===== src/rtl/baccarat_pkg.sv =====
// -----------------------------------------------------------------------------
// baccarat_pkg
// Shared types and constants for the baccarat round controller.
//   card_t          : 4-bit card code (1=A, 2..10, 11=J, 12=Q, 13=K, 0=empty)
//   score_t         : 4-bit hand score 0..9
//   dealer_state_t  : round sequencing states
//   card_value()    : baccarat point value of a card code
// -----------------------------------------------------------------------------
package baccarat_pkg;

  typedef logic [3:0] card_t;
  typedef logic [3:0] score_t;

  typedef enum logic [3:0] {
    DEAL_P1    = 4'd0,
    DEAL_D1    = 4'd1,
    DEAL_P2    = 4'd2,
    DEAL_D2    = 4'd3,
    CHECK_NAT  = 4'd4,
    DEAL_P3    = 4'd5,
    CHECK_BANK = 4'd6,
    DEAL_D3    = 4'd7,
    RESULT     = 4'd8
  } dealer_state_t;

  localparam card_t  CARD_EMPTY    = 4'd0;
  localparam card_t  CARD_FACE_MIN = 4'd10;  // 10, J, Q, K are worth nothing
  localparam score_t NATURAL_MIN   = 4'd8;   // 8 or 9 on two cards ends the round
  localparam score_t DRAW_MAX      = 4'd5;   // highest total that still draws

  // Point value of one card; an empty slot contributes nothing.
  function automatic score_t card_value(input card_t c);
    return (c >= CARD_FACE_MIN) ? 4'd0 : c;
  endfunction

endpackage


===== src/rtl/baccarat_draw_rules.sv =====
// -----------------------------------------------------------------------------
// baccarat_draw_rules
// Banker third-card tableau, purely combinational.
// Ports:
//   dscore      : banker two-card score 0..9
//   pcard3      : player's third card code (ignored when player_drew=0)
//   player_drew : 1 when the player took a third card
//   banker_draw : 1 when the banker must take a third card
// -----------------------------------------------------------------------------
module baccarat_draw_rules
  import baccarat_pkg::*;
(
  input  logic [3:0] dscore,
  input  logic [3:0] pcard3,
  input  logic       player_drew,
  output logic       banker_draw
);

  score_t p3v;

  always_comb begin
    // NOTE: every output gets a default first so no path leaves it unassigned,
    // which would otherwise infer a latch.
    banker_draw = 1'b0;
    p3v         = card_value(pcard3);

    if (!player_drew) begin
      // Player stood: banker follows the same 0..5 draw rule as the player.
      banker_draw = (dscore <= DRAW_MAX);
    end else begin
      unique case (dscore)
        4'd0, 4'd1, 4'd2: banker_draw = 1'b1;
        4'd3:             banker_draw = (p3v != 4'd8);
        4'd4:             banker_draw = (p3v >= 4'd2) && (p3v <= 4'd7);
        4'd5:             banker_draw = (p3v >= 4'd4) && (p3v <= 4'd7);
        4'd6:             banker_draw = (p3v >= 4'd6) && (p3v <= 4'd7);
        default:          banker_draw = 1'b0;  // 7 stands; 8..9 never get here
      endcase
    end
  end

endmodule


===== src/rtl/baccarat_hand_scorer.sv =====
// -----------------------------------------------------------------------------
// baccarat_hand_scorer
// Combinational hand scorer: (v1 + v2 + v3) mod 10.
// Ports:
//   c1, c2, c3 : card codes of one hand (0 = empty slot)
//   score      : hand score 0..9
// -----------------------------------------------------------------------------
module baccarat_hand_scorer
  import baccarat_pkg::*;
(
  input  logic [3:0] c1,
  input  logic [3:0] c2,
  input  logic [3:0] c3,
  output logic [3:0] score
);

  logic [4:0] sum;  // three values of at most 9 each -> 27 max

  always_comb begin
    sum = {1'b0, card_value(c1)} + {1'b0, card_value(c2)} + {1'b0, card_value(c3)};
    // The sum never reaches 30, so two conditional subtractions replace a divider.
    if (sum >= 5'd20) begin
      score = 4'(sum - 5'd20);
    end else if (sum >= 5'd10) begin
      score = 4'(sum - 5'd10);
    end else begin
      score = sum[3:0];
    end
  end

endmodule


===== src/rtl/baccarat_dealer_ctrl.sv =====
// -----------------------------------------------------------------------------
// baccarat_dealer_ctrl
// Sequences one baccarat round: deals player/dealer/player/dealer from a
// valid/ack card source, applies natural and third-card rules, then flags the
// winner. Hand scores are combinational from the six card registers.
//
// Parameters:
//   STEP_GATED  1: a transfer needs step=1 and card_valid=1
//               0: card_valid alone suffices (fast simulation mode)
// Compile-time option:
//   BACCARAT_AUTO_REDEAL_EN  when defined, a step pulse in RESULT clears the
//                            table and restarts at DEAL_P1; otherwise RESULT
//                            is held until resetb.
// Ports:
//   slow_clock, resetb   deal clock, async active-low reset
//   step                 one-cycle advance pulse
//   card_valid, card_in  card source (card_in 0 is never accepted)
//   card_ack             high in the cycle a card is consumed
//   pcard1..3, dcard1..3 player / dealer card registers, 0 = empty
//   pscore, dscore       hand scores 0..9
//   player_win, dealer_win  outcome, both high on a tie
//   done                 round complete
// -----------------------------------------------------------------------------
module baccarat_dealer_ctrl
  import baccarat_pkg::*;
#(
  parameter bit STEP_GATED = 1'b1
)
(
  input  logic       slow_clock,
  input  logic       resetb,
  input  logic       step,
  input  logic       card_valid,
  input  logic [3:0] card_in,
  output logic       card_ack,
  output logic [3:0] pcard1,
  output logic [3:0] pcard2,
  output logic [3:0] pcard3,
  output logic [3:0] dcard1,
  output logic [3:0] dcard2,
  output logic [3:0] dcard3,
  output logic [3:0] pscore,
  output logic [3:0] dscore,
  output logic       player_win,
  output logic       dealer_win,
  output logic       done
);

  dealer_state_t state_q, state_d;
  logic          in_deal;
  logic          banker_draw;
  logic          player_drew;
  logic          redeal;

  // ---------------------------------------------------------------------------
  // Scoring and tableau
  // ---------------------------------------------------------------------------
  baccarat_hand_scorer u_player_score (
    .c1    (pcard1),
    .c2    (pcard2),
    .c3    (pcard3),
    .score (pscore)
  );

  baccarat_hand_scorer u_dealer_score (
    .c1    (dcard1),
    .c2    (dcard2),
    .c3    (dcard3),
    .score (dscore)
  );

  // Codes are never 0 once dealt, so a filled pcard3 means the player drew.
  assign player_drew = (pcard3 != CARD_EMPTY);

  baccarat_draw_rules u_draw_rules (
    .dscore      (dscore),
    .pcard3      (pcard3),
    .player_drew (player_drew),
    .banker_draw (banker_draw)
  );

  // ---------------------------------------------------------------------------
  // FSM: state register
  // ---------------------------------------------------------------------------
  always_ff @(posedge slow_clock or negedge resetb) begin
    // NOTE: clocked blocks use non-blocking (<=) so every register samples
    // pre-edge values regardless of statement order.
    if (!resetb) begin
      state_q <= DEAL_P1;
    end else begin
      state_q <= state_d;
    end
  end

  // ---------------------------------------------------------------------------
  // FSM: next-state logic
  // ---------------------------------------------------------------------------
  always_comb begin
    state_d = state_q;
    unique case (state_q)
      DEAL_P1: if (card_ack) state_d = DEAL_D1;
      DEAL_D1: if (card_ack) state_d = DEAL_P2;
      DEAL_P2: if (card_ack) state_d = DEAL_D2;
      DEAL_D2: if (card_ack) state_d = CHECK_NAT;
      CHECK_NAT: begin
        if ((pscore >= NATURAL_MIN) || (dscore >= NATURAL_MIN)) begin
          state_d = RESULT;
        end else if (pscore <= DRAW_MAX) begin
          state_d = DEAL_P3;
        end else begin
          state_d = CHECK_BANK;  // player stands, pcard3 stays empty
        end
      end
      DEAL_P3:    if (card_ack) state_d = CHECK_BANK;
      CHECK_BANK: state_d = banker_draw ? DEAL_D3 : RESULT;
      DEAL_D3:    if (card_ack) state_d = RESULT;
      RESULT:     if (redeal) state_d = DEAL_P1;
      default:    state_d = DEAL_P1;
    endcase
  end

  // ---------------------------------------------------------------------------
  // FSM: output logic
  // ---------------------------------------------------------------------------
  always_comb begin
    in_deal  = state_q inside {DEAL_P1, DEAL_D1, DEAL_P2, DEAL_D2, DEAL_P3, DEAL_D3};
    // A zero code is refused outright so an empty slot can never be "dealt".
    card_ack = in_deal && card_valid && (card_in != CARD_EMPTY) && (step || !STEP_GATED);
`ifdef BACCARAT_AUTO_REDEAL_EN
    redeal   = (state_q == RESULT) && step;
`else
    redeal   = 1'b0;
`endif
  end

  // ---------------------------------------------------------------------------
  // Card registers: the slot is selected by the state the transfer happens in.
  // ---------------------------------------------------------------------------
  always_ff @(posedge slow_clock or negedge resetb) begin
    // NOTE: only six small registers, and they drive the display directly, so
    // all of them are reset rather than relying on a valid flag.
    if (!resetb) begin
      pcard1 <= CARD_EMPTY;
      pcard2 <= CARD_EMPTY;
      pcard3 <= CARD_EMPTY;
      dcard1 <= CARD_EMPTY;
      dcard2 <= CARD_EMPTY;
      dcard3 <= CARD_EMPTY;
    end else if (redeal) begin
      pcard1 <= CARD_EMPTY;
      pcard2 <= CARD_EMPTY;
      pcard3 <= CARD_EMPTY;
      dcard1 <= CARD_EMPTY;
      dcard2 <= CARD_EMPTY;
      dcard3 <= CARD_EMPTY;
    end else if (card_ack) begin
      unique case (state_q)
        DEAL_P1: pcard1 <= card_in;
        DEAL_D1: dcard1 <= card_in;
        DEAL_P2: pcard2 <= card_in;
        DEAL_D2: dcard2 <= card_in;
        DEAL_P3: pcard3 <= card_in;
        DEAL_D3: dcard3 <= card_in;
        default: ;
      endcase
    end
  end

  // ---------------------------------------------------------------------------
  // Outcome: captured on the first RESULT clock, once the last dealt card is
  // already reflected in the scores; done then blocks any re-capture.
  // ---------------------------------------------------------------------------
  always_ff @(posedge slow_clock or negedge resetb) begin
    if (!resetb) begin
      player_win <= 1'b0;
      dealer_win <= 1'b0;
      done       <= 1'b0;
    end else if (redeal) begin
      player_win <= 1'b0;
      dealer_win <= 1'b0;
      done       <= 1'b0;
    end else if ((state_q == RESULT) && !done) begin
      player_win <= (pscore >= dscore);
      dealer_win <= (dscore >= pscore);
      done       <= 1'b1;
    end
  end

  a_done_only_in_result : assert property (
    @(posedge slow_clock) disable iff (!resetb) done |-> (state_q == RESULT)
  );

endmodule

===== config.mk =====
export PLATFORM = ihp-sg13g2
export DESIGN_NAME = baccarat_dealer_ctrl
export DESIGN_NICKNAME = d
export VERILOG_FILES = /design/src/rtl/baccarat_pkg.sv /design/src/rtl/baccarat_draw_rules.sv /design/src/rtl/baccarat_hand_scorer.sv /design/src/rtl/baccarat_dealer_ctrl.sv
export SDC_FILE = /design/constraint.sdc
export NUM_CORES = 1
export LEC_CHECK = 0
export BUFFER_PORTS_ARGS = -buffer_cell sg13g2_buf_4
export CAP_MARGIN = 15
export CORE_UTILIZATION = 30
export CTS_BUF_LIST = sg13g2_buf_8
export CTS_CLUSTER_DIAMETER = 200
export CTS_CLUSTER_SIZE = 7
export DETAILED_ROUTE_END_ITERATION = 10
export HOLD_SLACK_MARGIN = 0.12
export PLACE_DENSITY = 0.46
export SETUP_SLACK_MARGIN = 0.05
export SLEW_MARGIN = 20
export SYNTH_ARGS = -nofsm -noshare
export SYNTH_HDL_FRONTEND = slang
export SYNTH_HIERARCHICAL = 1
export SYNTH_SLANG_ARGS = --single-unit
export TNS_END_PERCENT = 50

===== constraint.sdc =====
create_clock -name slow_clock -period 2.7 [get_ports slow_clock]
set_input_delay 0.27 -clock slow_clock [delete_from_list [all_inputs] [get_ports slow_clock]]
set_output_delay 0.27 -clock slow_clock [all_outputs]
set_load 0.01 [all_outputs]

==> metrics.json, run 1 <==
{
  "finalHoldViolCount": {"value": 0},
  "postSynthNetCount": {"value": 291},
  "vias_per_cell": {"value": 6.14},
  "area.growth.synth_to_final": {"value": 21.5, "unit": "%"},
  "timing.critical_path.cells": {"value": "nor2b_2 > xor2_1 > xnor2_1 > a21oi_1 > a21o_2 > xor2_1 > nand2_1 > nand3_1 > nor2b_1 > a22oi_1 > o21ai_1 > a221oi_1 > inv_1 > o21ai_1 > a21oi_1 > a221oi_1"},
  "synthMuxAreaShare": {"value": 0.102},
  "rows": {"value": 31},
  "core_region_area": {"value": 13900, "unit": "µm²"},
  "synth.avg_cell_area": {"value": 15.2, "unit": "µm²"},
  "cpPeakStageDelay": {"value": 230, "unit": "ps"},
  "rr_endpoint": {"value": "state_q[2]"},
  "post_synth_and_or_nand_nor_area_fraction": {"value": 0.252},
  "dpl.hpwl": {"value": 7.33, "unit": "mm"},
  "routedWlPerCell": {"value": 26.6, "unit": "µm"},
  "reg2reg_setup_slack": {"value": 320, "unit": "ps"},
  "depth_of_the_worst_register_to_register_path": {"value": 16},
  "design.die.area": {"value": 23900, "unit": "µm²"},
  "ys_seq_area_frac": {"value": 0.353},
  "die_height": {"value": 155, "unit": "µm"},
  "via_count": {"value": 2143},
  "metal2Wirelength": {"value": 5.00, "unit": "mm"},
  "timing.critical_path.max_delay_family": {"value": "compound AO/OA/AOI/OAI gates"},
  "antenna_violations_before_repair": {"value": 0},
  "wl_metal4": {"value": 142, "unit": "µm"},
  "clkTransAtPathRegs": {"value": 30, "unit": "ps"},
  "timing.critical_path.to_type": {"value": "flop"},
  "drt-pass1-iter-count": {"value": 4},
  "critical_path.max_fanout": {"value": 6},
  "layout.cell_area.non_filler": {"value": 5220, "unit": "µm²"},
  "critical_path_buf_inv_count": {"value": 1},
  "htree_levels": {"value": 3},
  "route.detailed.drc": {"value": 0},
  "hold_buffers": {"value": 0},
  "chipWidth": {"value": 155, "unit": "µm"},
  "start_util": {"value": 0.308},
  "io_pins": {"value": 44},
  "layout-drive-gt1-share": {"value": 0.221},
  "clock_tree.buffer_depth": {"value": 2},
  "wl": {"value": 9.29, "unit": "mm"},
  "synthesis.instances": {"value": 283},
  "setup_viol_count_final": {"value": 0},
  "gp_congestion": {"value": 0.511},
  "taps": {"value": 0},
  "pins_over_their_fanout_limit": {"value": 0},
  "grt_start_max_net_pins": {"value": 9},
  "yosysUniqueCellTypes": {"value": 33},
  "initialDrtViolationCount": {"value": 107},
  "overflow": {"value": 0},
  "place_ws": {"value": 285, "unit": "ps"},
  "setup_tns": {"value": 0, "unit": "ps"},
  "first_pass_grt_wire_length": {"value": 15.1, "unit": "mm"},
  "outcome": {"value": "completed"},
  "globalRoutemetal3Util": {"value": 0.0884},
  "synth-warning-count": {"value": 6},
  "post_cts.resized_instances": {"value": 0},
  "final.min_clock_period": {"value": 2380, "unit": "ps"},
  "dr_wl_metal3": {"value": 4.15, "unit": "mm"},
  "place.port_buffers": {"value": 43},
  "netlist_area_pre_place": {"value": 4300, "unit": "µm²"},
  "dominant_combinational_cell_family_by_area_after_synthesis": {"value": "simple AND/OR/NAND/NOR gates"},
  "timing.final.ws_setup": {"value": 315, "unit": "ps"},
  "min_period_over_period": {"value": 0.883},
  "grt_util_all_layers": {"value": 0.0562},
  "postRouteAntennaNets": {"value": 0},
  "insertedDiodeCount": {"value": 0},
  "worstSetupStartpointType": {"value": "flop"},
  "clock_latency": {"value": 170, "unit": "ps"},
  "tritoncts": {"value": "built"},
  "clk_root_buffer_cell": {"value": "sg13g2_buf_8"},
  "synth_compound_gate_area_share": {"value": 0.160},
  "worst_clock_skew": {"value": 2.73, "unit": "ps"},
  "synthXorXnorAreaFrac": {"value": 0.111},
  "cts.sink_count": {"value": 31},
  "crit-reg2reg-launch": {"value": "dcard3[2]"},
  "grt.metal4_usage": {"value": 0},
  "crit_path_top_delay_cell": {"value": "sg13g2_dfrbpq_1"},
  "grt-busiest-layer": {"value": "Metal2"},
  "maxClockFrequency": {"value": 419, "unit": "MHz"},
  "crit_required": {"value": 2730, "unit": "ps"},
  "cp.arrival": {"value": 2410, "unit": "ps"},
  "timing.slew.headroom": {"value": 0.858},
  "groute.layer.metal2.usage": {"value": 0.143},
  "least_margin_pin_slew": {"value": 357, "unit": "ps"},
  "max_cap_viol_count": {"value": 0},
  "worst-setup-path-type": {"value": "flop to flop"},
  "slew_viol_final": {"value": 0},
  "worstHoldPathType": {"value": "input pin to asynchronous set/reset pin"},
  "design.final.nets": {"value": 358},
  "grt_pass1_vias": {"value": 2274},
  "yosys_register_bits": {"value": 31},
  "total_clock_buffers_created_by_cts": {"value": 9},
  "nFillCells": {"value": 911},
  "rsz0062_at_grt": {"value": "yes"},
  "detailed_place.area": {"value": 4970, "unit": "µm²"}
}
-- area by class of cell --
type,instances,area [µm²],area share
clock buffers,9,212,0.0407
clock inverters,1,5.44,0.00104
flip-flops and latches,31,1520,0.291
inverters,10,54.4,0.0104
multi-input cells,239,2690,0.515
repair buffers,59,744,0.142
-- how the worst max path moves through the flow --
stage          slack, ps          to  cells past startpoint       from
6_report             320  state_q[2]                     16  dcard3[2]
5_1_grt               40  state_q[2]                     16  dcard3[2]
4_1_cts              260  state_q[3]                     16  dcard3[2]
3_5_place_dp         290  state_q[0]                     15  dcard3[2]
3_3_place_gp         310  state_q[3]                     16  dcard3[2]
2_1_floorplan        480  state_q[2]                     15  dcard3[2]
-- synth_stat cells (all sizes together) --
cell type  instances  area [µm²]
dfrbpq            31        1520
nor2              25         203
mux2              24         439
a21oi             23         220
nand2             22         160
xnor2             19         276
o21ai             17         154
nor2b             15         151
nor3              14         149
xor2              14         203
nand2b            12         109
inv               10        54.4
a21o               9         118
a221oi             9         131
and2               7        67.1
a22oi              6        65.1
nand3              6        54.4
or2                6        56.2
nand4              5        54.4
buf                3        38.1
nor4               2        21.8
or3                2        27.2
or4                2        29.0
-- kinds of logic (layout without fill, tap and decap cells) --
logic type | Yosys count | after routing
AO/OA/AOI/OAI | 64 | 64
XOR/XNOR | 33 | 33
buffers and inverters | 13 | 79
flip-flops | 31 | 31
multiplexers | 24 | 24
AND/OR/NAND/NOR | 118 | 118
-- registers in the layout (all words and copies together) (netlist names) --
signal      flops
dcard1          4
dcard2          4
dcard3          4
pcard1          4
pcard2          4
pcard3          4
state_q         4
dealer_win      1
done            1
player_win      1
-- cell usage in the layout, fill, tap and decap left out, types with 11 or more instances in the layout --
cell type        synthesis  final
sg13g2_nand2b_1         12     12
sg13g2_nor3_1           11     11
sg13g2_nand2_1          22     22
sg13g2_dfrbpq_1         31     31
sg13g2_xnor2_1          19     19
sg13g2_xor2_1           14     14
sg13g2_buf_4             2     43
sg13g2_buf_1             0     14
sg13g2_a21oi_1          21     21
sg13g2_o21ai_1          17     17
sg13g2_nor2b_1          11     11
sg13g2_inv_1            10     11
sg13g2_mux2_1           22     22
sg13g2_nor2_1           19     19
-- per-layer routing --
layer   vias to the layer above  part of all wire
Metal1                     1159                 -
Metal4                        0             0.015
Metal5                        -                 0
Metal3                       22              0.45
Metal2                      962              0.54
-- timing repair --
item	in CTS	in global routing
setup endpoints to repair	0	4
hold endpoints to repair	0	0
setup buffers	0	5
-- through the flow --
step                hold WS, ps  instances   util
floorplan                   310        283      -
global placement            301        334  0.356
detailed placement          303        334  0.356
CTS                         298        344  0.372
global route                292        349  0.374
finish                      304        349  0.374
Power of run 1 is left out: the tool's default activity adds up to more than one toggle a clock period on the data nets, which glitch-free logic cannot reach.
==> run 2: changes to the inputs <==
Settings changed: CORE_MARGIN set to 25, RECOVER_POWER set to 100.
==> metrics.json, run 2 (synthesized netlist as in run 1, its figures left out) <==
{
  "worst_clock_skew": {"value": 4.25, "unit": "ps", "change": "+1.52 ps"},
  "worstHoldPathType": {"value": "flop to flop"},
  "layout-drive-gt1-share": {"value": 0.0974, "change": "-0.123"},
  "initialDrtViolationCount": {"value": 139, "change": "+30%"},
  "place_ws": {"value": 253, "unit": "ps", "change": "-32.0 ps"},
  "first_pass_grt_wire_length": {"value": 15.2, "unit": "mm", "change": "+0.81%"},
  "io_pins": {"value": 44, "change": "unchanged"},
  "pins_over_their_fanout_limit": {"value": 0, "change": "unchanged"},
  "core_region_area": {"value": 13900, "unit": "µm²", "change": "unchanged"},
  "grt_util_all_layers": {"value": 0.0480, "change": "-0.00818"},
  "drt-pass1-iter-count": {"value": 4, "change": "unchanged"},
  "critical_path.max_fanout": {"value": 8, "change": "+2"},
  "setup_viol_count_final": {"value": 0, "change": "unchanged"},
  "dr_wl_metal3": {"value": 4.26, "unit": "mm", "change": "+2.6%"},
  "chipWidth": {"value": 170, "unit": "µm", "change": "+9.7%"},
  "least_margin_pin_slew": {"value": 445, "unit": "ps", "change": "+88.3 ps"},
  "wl": {"value": 9.67, "unit": "mm", "change": "+4.1%"},
  "min_period_over_period": {"value": 0.893, "change": "+0.00977"},
  "timing.slew.headroom": {"value": 0.822, "change": "-0.0352"},
  "vias_per_cell": {"value": 6.21, "change": "+1.1%"},
  "place.port_buffers": {"value": 43, "change": "unchanged"},
  "start_util": {"value": 0.308, "change": "unchanged"},
  "rsz0062_at_grt": {"value": "no"},
  "htree_levels": {"value": 3, "change": "unchanged"},
  "clock_tree.buffer_depth": {"value": 2, "change": "unchanged"},
  "antenna_violations_before_repair": {"value": 0, "change": "unchanged"},
  "cp.arrival": {"value": 2440, "unit": "ps", "change": "+30 ps"},
  "clkTransAtPathRegs": {"value": 30, "unit": "ps", "change": "about the same"},
  "overflow": {"value": 0, "change": "unchanged"},
  "setup_tns": {"value": 0, "unit": "ps", "change": "unchanged"},
  "cpPeakStageDelay": {"value": 240, "unit": "ps", "change": "about the same"},
  "tritoncts": {"value": "built"},
  "timing.final.ws_setup": {"value": 289, "unit": "ps", "change": "-26.4 ps"},
  "hold_buffers": {"value": 0, "change": "unchanged"},
  "outcome": {"value": "completed"},
  "grt_start_max_net_pins": {"value": 9, "change": "unchanged"},
  "clk_root_buffer_cell": {"value": "sg13g2_buf_8"},
  "via_count": {"value": 2166, "change": "+1.1%"},
  "postRouteAntennaNets": {"value": 0, "change": "unchanged"},
  "crit_required": {"value": 2730, "unit": "ps", "change": "about the same"},
  "metal2Wirelength": {"value": 5.28, "unit": "mm", "change": "+5.6%"},
  "nFillCells": {"value": 940, "change": "+3.2%"},
  "gp_congestion": {"value": 0.507, "change": "-0.74%"},
  "wl_metal4": {"value": 133, "unit": "µm", "change": "-6.3%"},
  "rows": {"value": 31, "change": "unchanged"},
  "timing.critical_path.cells": {"value": "nand2b_1 > xnor2_1 > xor2_1 > a21oi_1 > a21o_1 > xor2_1 > nand2_1 > nand3_1 > nor2b_1 > a22oi_1 > o21ai_1 > a221oi_1 > inv_1 > o21ai_1 > a21oi_1 > a221oi_1"},
  "most-common-layout-cells": {"value": "sg13g2_buf_1, sg13g2_dfrbpq_1, sg13g2_nor2_1"},
  "worst-setup-path-type": {"value": "flop to flop"},
  "cts.sink_count": {"value": 31, "change": "unchanged"},
  "maxClockFrequency": {"value": 415, "unit": "MHz", "change": "-1.1%"},
  "highest-signal-layer": {"value": "Metal4"},
  "final.min_clock_period": {"value": 2410, "unit": "ps", "change": "+26.4 ps"},
  "design.die.area": {"value": 28800, "unit": "µm²", "change": "+20%"},
  "most_frequent_standard_cell_in_the_layout_excluding_fill_and_tap_cells": {"value": "sg13g2_buf_1"},
  "max_cap_viol_count": {"value": 0, "change": "unchanged"},
  "worstSetupStartpointType": {"value": "flop"},
  "taps": {"value": 0, "change": "unchanged"},
  "total_clock_buffers_created_by_cts": {"value": 9, "change": "unchanged"},
  "insertedDiodeCount": {"value": 0, "change": "unchanged"},
  "design.final.nets": {"value": 358, "change": "unchanged"},
  "routedWlPerCell": {"value": 27.7, "unit": "µm", "change": "+4.1%"},
  "slew_viol_final": {"value": 0, "change": "unchanged"},
  "timing.critical_path.to_type": {"value": "flop"},
  "route.detailed.drc": {"value": 0, "change": "unchanged"},
  "area.growth.synth_to_final": {"value": 17.3, "unit": "%"},
  "crit_path_top_delay_cell": {"value": "sg13g2_dfrbpq_1"},
  "grt_pass1_vias": {"value": 2222, "change": "-2.3%"},
  "clock_latency": {"value": 170, "unit": "ps", "change": "about the same"},
  "die_height": {"value": 170, "unit": "µm", "change": "+9.7%"},
  "finalHoldViolCount": {"value": 0, "change": "unchanged"},
  "dpl.hpwl": {"value": 7.63, "unit": "mm", "change": "+4.2%"}
}
-- run 2: cell types whose count changed in the layout (fill, tap and decap cells not counted), sizes merged --
cell / change
dlygate4sd2: +15
buf: -15
-- run 2: metal layers --
metal,global-route usage,up-vias
Metal3,0.0742,26
Metal1,-,1160
Metal5,0,-
Metal2,0.123,980
Metal4,0.000471,0
-- run 2: area by class of cell --
cell class / count / area (µm²) / area share
Inverter: 10 / 54.4 / 0.0108
Sequential cell: 31 / 1520 / 0.301
Clock inverter: 1 / 5.44 / 0.00108
Timing Repair Buffer: 59 / 597 / 0.118
Multi-Input combinational cell: 239 / 2660 / 0.527
Clock buffer: 9 / 212 / 0.0421
-- run 2: critical path, delay by kind of cell (launching register included) --
family | cells | cell delay (ps)
AO/OA/AOI/OAI | 8 | 930
buffers and inverters | 1 | 90
XOR/XNOR | 3 | 470
AND/OR/NAND/NOR | 4 | 550
flip-flops | 1 | 240
-- run 2: metrics by stage --
stage / cell area [µm²] / util / instances / hold slack, ps
after floorplan: 4300 / - / 283 / 310
after global placement: 4960 / 0.356 / 334 / 303
after detailed placement: 4960 / 0.356 / 334 / 305
after CTS: 5180 / 0.371 / 344 / 314
after global routing: 5040 / 0.362 / 349 / 313
final: 5040 / 0.362 / 349 / 298
-- run 2: repair_timing --
action | in CTS | in global routing
resized for setup | 0 | 0
setup endpoints to repair | 0 | 3
setup buffers | 0 | 5
-- run 2: worst paths after layout --
| kind | startpoint | end | slack (ps) | cells past startpoint |
|---|---|---|---|---|
| max | dcard3[3] | state_q[2] | 290 | 16 |
| min | done | done | 300 | 1 |
| max reg2reg | dcard3[3] | state_q[2] | 290 | 16 |
| min reg2reg | done | done | 300 | 1 |
| max in group asynchronous | resetb | pcard2[3] | 1720 | 3 |
| min in group asynchronous | resetb | state_q[2] | 500 | 1 |
Power of run 2 is left out for the same reason.
==> run 3: changes to the inputs <==
Settings changed: SYNTH_HIERARCHICAL 1 to not set.
==> metrics.json, run 3 <==
{
  "outcome": {"value": "completed"},
  "worst-setup-path-type": {"value": "flop to output pin"},
  "worst_clock_skew": {"value": 0.784, "unit": "ps", "change": "-3.47 ps"},
  "clock_latency": {"value": 170, "unit": "ps", "change": "about the same"},
  "dpl.hpwl": {"value": 8.68, "unit": "mm", "change": "+14%"},
  "netlist_area_pre_place": {"value": 4550, "unit": "µm²", "change": "+5.7%"},
  "synth.avg_cell_area": {"value": 13.9, "unit": "µm²", "change": "-8.2%"},
  "setup_tns": {"value": 0, "unit": "ps", "change": "unchanged"},
  "most_frequent_standard_cell_in_the_layout_excluding_fill_and_tap_cells": {"value": "sg13g2_o21ai_1"},
  "max_cap_viol_count": {"value": 0, "change": "unchanged"},
  "taps": {"value": 0, "change": "unchanged"},
  "critical_path.max_fanout": {"value": 7, "change": "-1"},
  "timing.final.ws_setup": {"value": 353, "unit": "ps", "change": "+63.9 ps"},
  "most-common-layout-cells": {"value": "sg13g2_o21ai_1, sg13g2_nand2_1, sg13g2_nor2_1, sg13g2_dfrbpq_1, sg13g2_buf_1"},
  "antenna_violations_before_repair": {"value": 0, "change": "unchanged"},
  "grt_start_max_net_pins": {"value": 9, "change": "unchanged"},
  "start_util": {"value": 0.307, "change": "-0.00116"},
  "crit_required": {"value": 2430, "unit": "ps", "change": "-300 ps"},
  "tritoncts": {"value": "built"},
  "synth_common_cells": {"value": "sg13g2_o21ai_1, sg13g2_nand2_1, sg13g2_dfrbpq_1, sg13g2_nor2_1, sg13g2_mux2_1"},
  "routedWlPerCell": {"value": 27.5, "unit": "µm", "change": "-0.87%"},
  "least_margin_pin_slew": {"value": 411, "unit": "ps", "change": "-33.9 ps"},
  "grt_pass1_vias": {"value": 2589, "change": "+17%"},
  "finalHoldViolCount": {"value": 0, "change": "unchanged"},
  "postRouteAntennaNets": {"value": 0, "change": "unchanged"},
  "first_pass_grt_wire_length": {"value": 16.9, "unit": "mm", "change": "+11%"},
  "place_ws": {"value": 321, "unit": "ps", "change": "+68.2 ps"},
  "io_pins": {"value": 44, "change": "unchanged"},
  "route.detailed.drc": {"value": 0, "change": "unchanged"},
  "worstSetupStartpointType": {"value": "flop"},
  "insertedDiodeCount": {"value": 0, "change": "unchanged"},
  "synth_area_leaders": {"value": "sg13g2_dfrbpq_1, sg13g2_mux2_1, sg13g2_o21ai_1, sg13g2_nand2_1, sg13g2_nor2_1"},
  "rows": {"value": 32, "change": "+3.2%"},
  "clock_tree.buffer_depth": {"value": 2, "change": "unchanged"},
  "worstHoldPathType": {"value": "input pin to flop"},
  "place.port_buffers": {"value": 43, "change": "unchanged"},
  "area.growth.synth_to_final": {"value": 16.3, "unit": "%"},
  "ys_seq_area_frac": {"value": 0.334, "change": "-0.0192"},
  "initialDrtViolationCount": {"value": 129, "change": "-7.2%"},
  "postSynthNetCount": {"value": 334, "change": "+15%"},
  "rsz0062_at_grt": {"value": "no"},
  "yosysUniqueCellTypes": {"value": 31, "change": "-6.1%"},
  "slew_viol_final": {"value": 0, "change": "unchanged"},
  "gp_congestion": {"value": 0.468, "change": "-7.8%"},
  "total_clock_buffers_created_by_cts": {"value": 9, "change": "unchanged"},
  "design.die.area": {"value": 30000, "unit": "µm²", "change": "+4.0%"},
  "synthFlopType": {"value": "sg13g2_dfrbpq_1"},
  "synth_top_area_frac": {"value": 0.334, "change": "-0.0192"},
  "core_region_area": {"value": 14800, "unit": "µm²", "change": "+6.1%"},
  "clk_root_buffer_cell": {"value": "sg13g2_buf_8"},
  "hold_buffers": {"value": 0, "change": "unchanged"},
  "post_cts.repair.setup_buffers": {"value": 0, "change": "unchanged"},
  "synthDominantAreaCellType": {"value": "sg13g2_dfrbpq_1"},
  "cp.arrival": {"value": 2080, "unit": "ps", "change": "-360 ps"},
  "timing.critical_path.to_type": {"value": "output pin"},
  "min_period_over_period": {"value": 0.869, "change": "-0.0237"},
  "cts.sink_count": {"value": 31, "change": "unchanged"},
  "design.final.nets": {"value": 394, "change": "+10%"},
  "via_count": {"value": 2477, "change": "+14%"},
  "post_cts.resized_instances": {"value": 0, "change": "unchanged"},
  "drt-pass1-iter-count": {"value": 4, "change": "unchanged"},
  "overflow": {"value": 0, "change": "unchanged"},
  "yosysMostFrequentCell": {"value": "sg13g2_o21ai_1"},
  "yosys_register_bits": {"value": 31, "change": "unchanged"},
  "vias_per_cell": {"value": 6.43, "change": "+3.7%"},
  "final.min_clock_period": {"value": 2350, "unit": "ps", "change": "-63.9 ps"},
  "setup_viol_count_final": {"value": 0, "change": "unchanged"},
  "synth-warning-count": {"value": 1, "change": "-5"},
  "wl": {"value": 10.6, "unit": "mm", "change": "+9.4%"},
  "die_height": {"value": 173, "unit": "µm", "change": "+2.0%"},
  "chipWidth": {"value": 173, "unit": "µm", "change": "+2.0%"},
  "instances_no_fill": {"value": 385, "change": "+10%"},
  "synthesis.instances": {"value": 326, "change": "+15%"},
  "place.detailed.instances": {"value": 375, "change": "+12%"},
  "layout-drive-gt1-share": {"value": 0.0675, "change": "-0.0299"},
  "htree_levels": {"value": 3, "change": "unchanged"},
  "maxClockFrequency": {"value": 426, "unit": "MHz", "change": "+2.7%"},
  "clkTransAtPathRegs": {"value": 20, "unit": "ps", "change": "about the same"},
  "timing.slew.headroom": {"value": 0.836, "change": "+0.0135"},
  "grt_util_all_layers": {"value": 0.0486, "change": "+0.000602"},
  "pins_over_their_fanout_limit": {"value": 0, "change": "unchanged"}
}
## run 3: cell families after synthesis
family	Yosys count	share of synthesized area
AND/OR/NAND/NOR	149	0.291
multiplexers	26	0.104
AO/OA/AOI/OAI	81	0.181
buffers and inverters	19	0.0267
flip-flops	31	0.334
XOR/XNOR	20	0.0639
## run 3: final timing paths
| path | start | to | slack [ps] | cells after the start |
|---|---|---|---|---|
| worst max register to register | pcard3[2] | state_q[0] | 390 | 12 |
| worst max-delay path | pcard3[2] | pscore[1] | 350 | 9 |
| max in group asynchronous | resetb | pcard2[1] | 1660 | 3 |
| worst min-delay path | card_in[1] | pcard3[1] | 300 | 3 |
| min in group asynchronous | resetb | dcard3[2] | 470 | 1 |
| worst min register to register | done | done | 300 | 1 |
## run 3: metrics by stage
step                instance area [µm²]  utilization  hold slack [ps]
CTS                                5420        0.366              291
global placement                   5210        0.352              294
detailed placement                 5210        0.352              297
floorplan                          4550            -              300
global route                       5290        0.357              296
finish                             5290        0.357              298
## run 3: critical path, stage by stage, from the launching register on
cell and delay (ps):
sg13g2_dfrbpq_1 240, sg13g2_nor2b_2 190, sg13g2_xnor2_1 120, sg13g2_xnor2_1 220
sg13g2_nor2b_2 210, sg13g2_and2_1 150, sg13g2_mux2_1 170, sg13g2_a21o_1 110
sg13g2_a221oi_1 250, sg13g2_dlygate4sd1_1 230
## run 3: metal layers
metal / up-vias / track usage / wire length, µm
Metal5: - / 0 / 0
Metal4: 0 / 0 / 85
Metal3: 16 / 0.0788 / 4820
Metal2: 1153 / 0.120 / 5670
Metal1: 1308 / - / -
## run 3: layout make-up
| type | instances | area [µm²] |
|---|---|---|
| clock inverters | 1 | 5.44 |
| repair buffers | 54 | 573 |
| fillers | 988 | 9520 |
| clock buffers | 9 | 212 |
| inverters | 14 | 78.0 |
| multi-input cells | 276 | 2900 |
| flip-flops and latches | 31 | 1520 |
Power of run 3 is left out for the same reason.
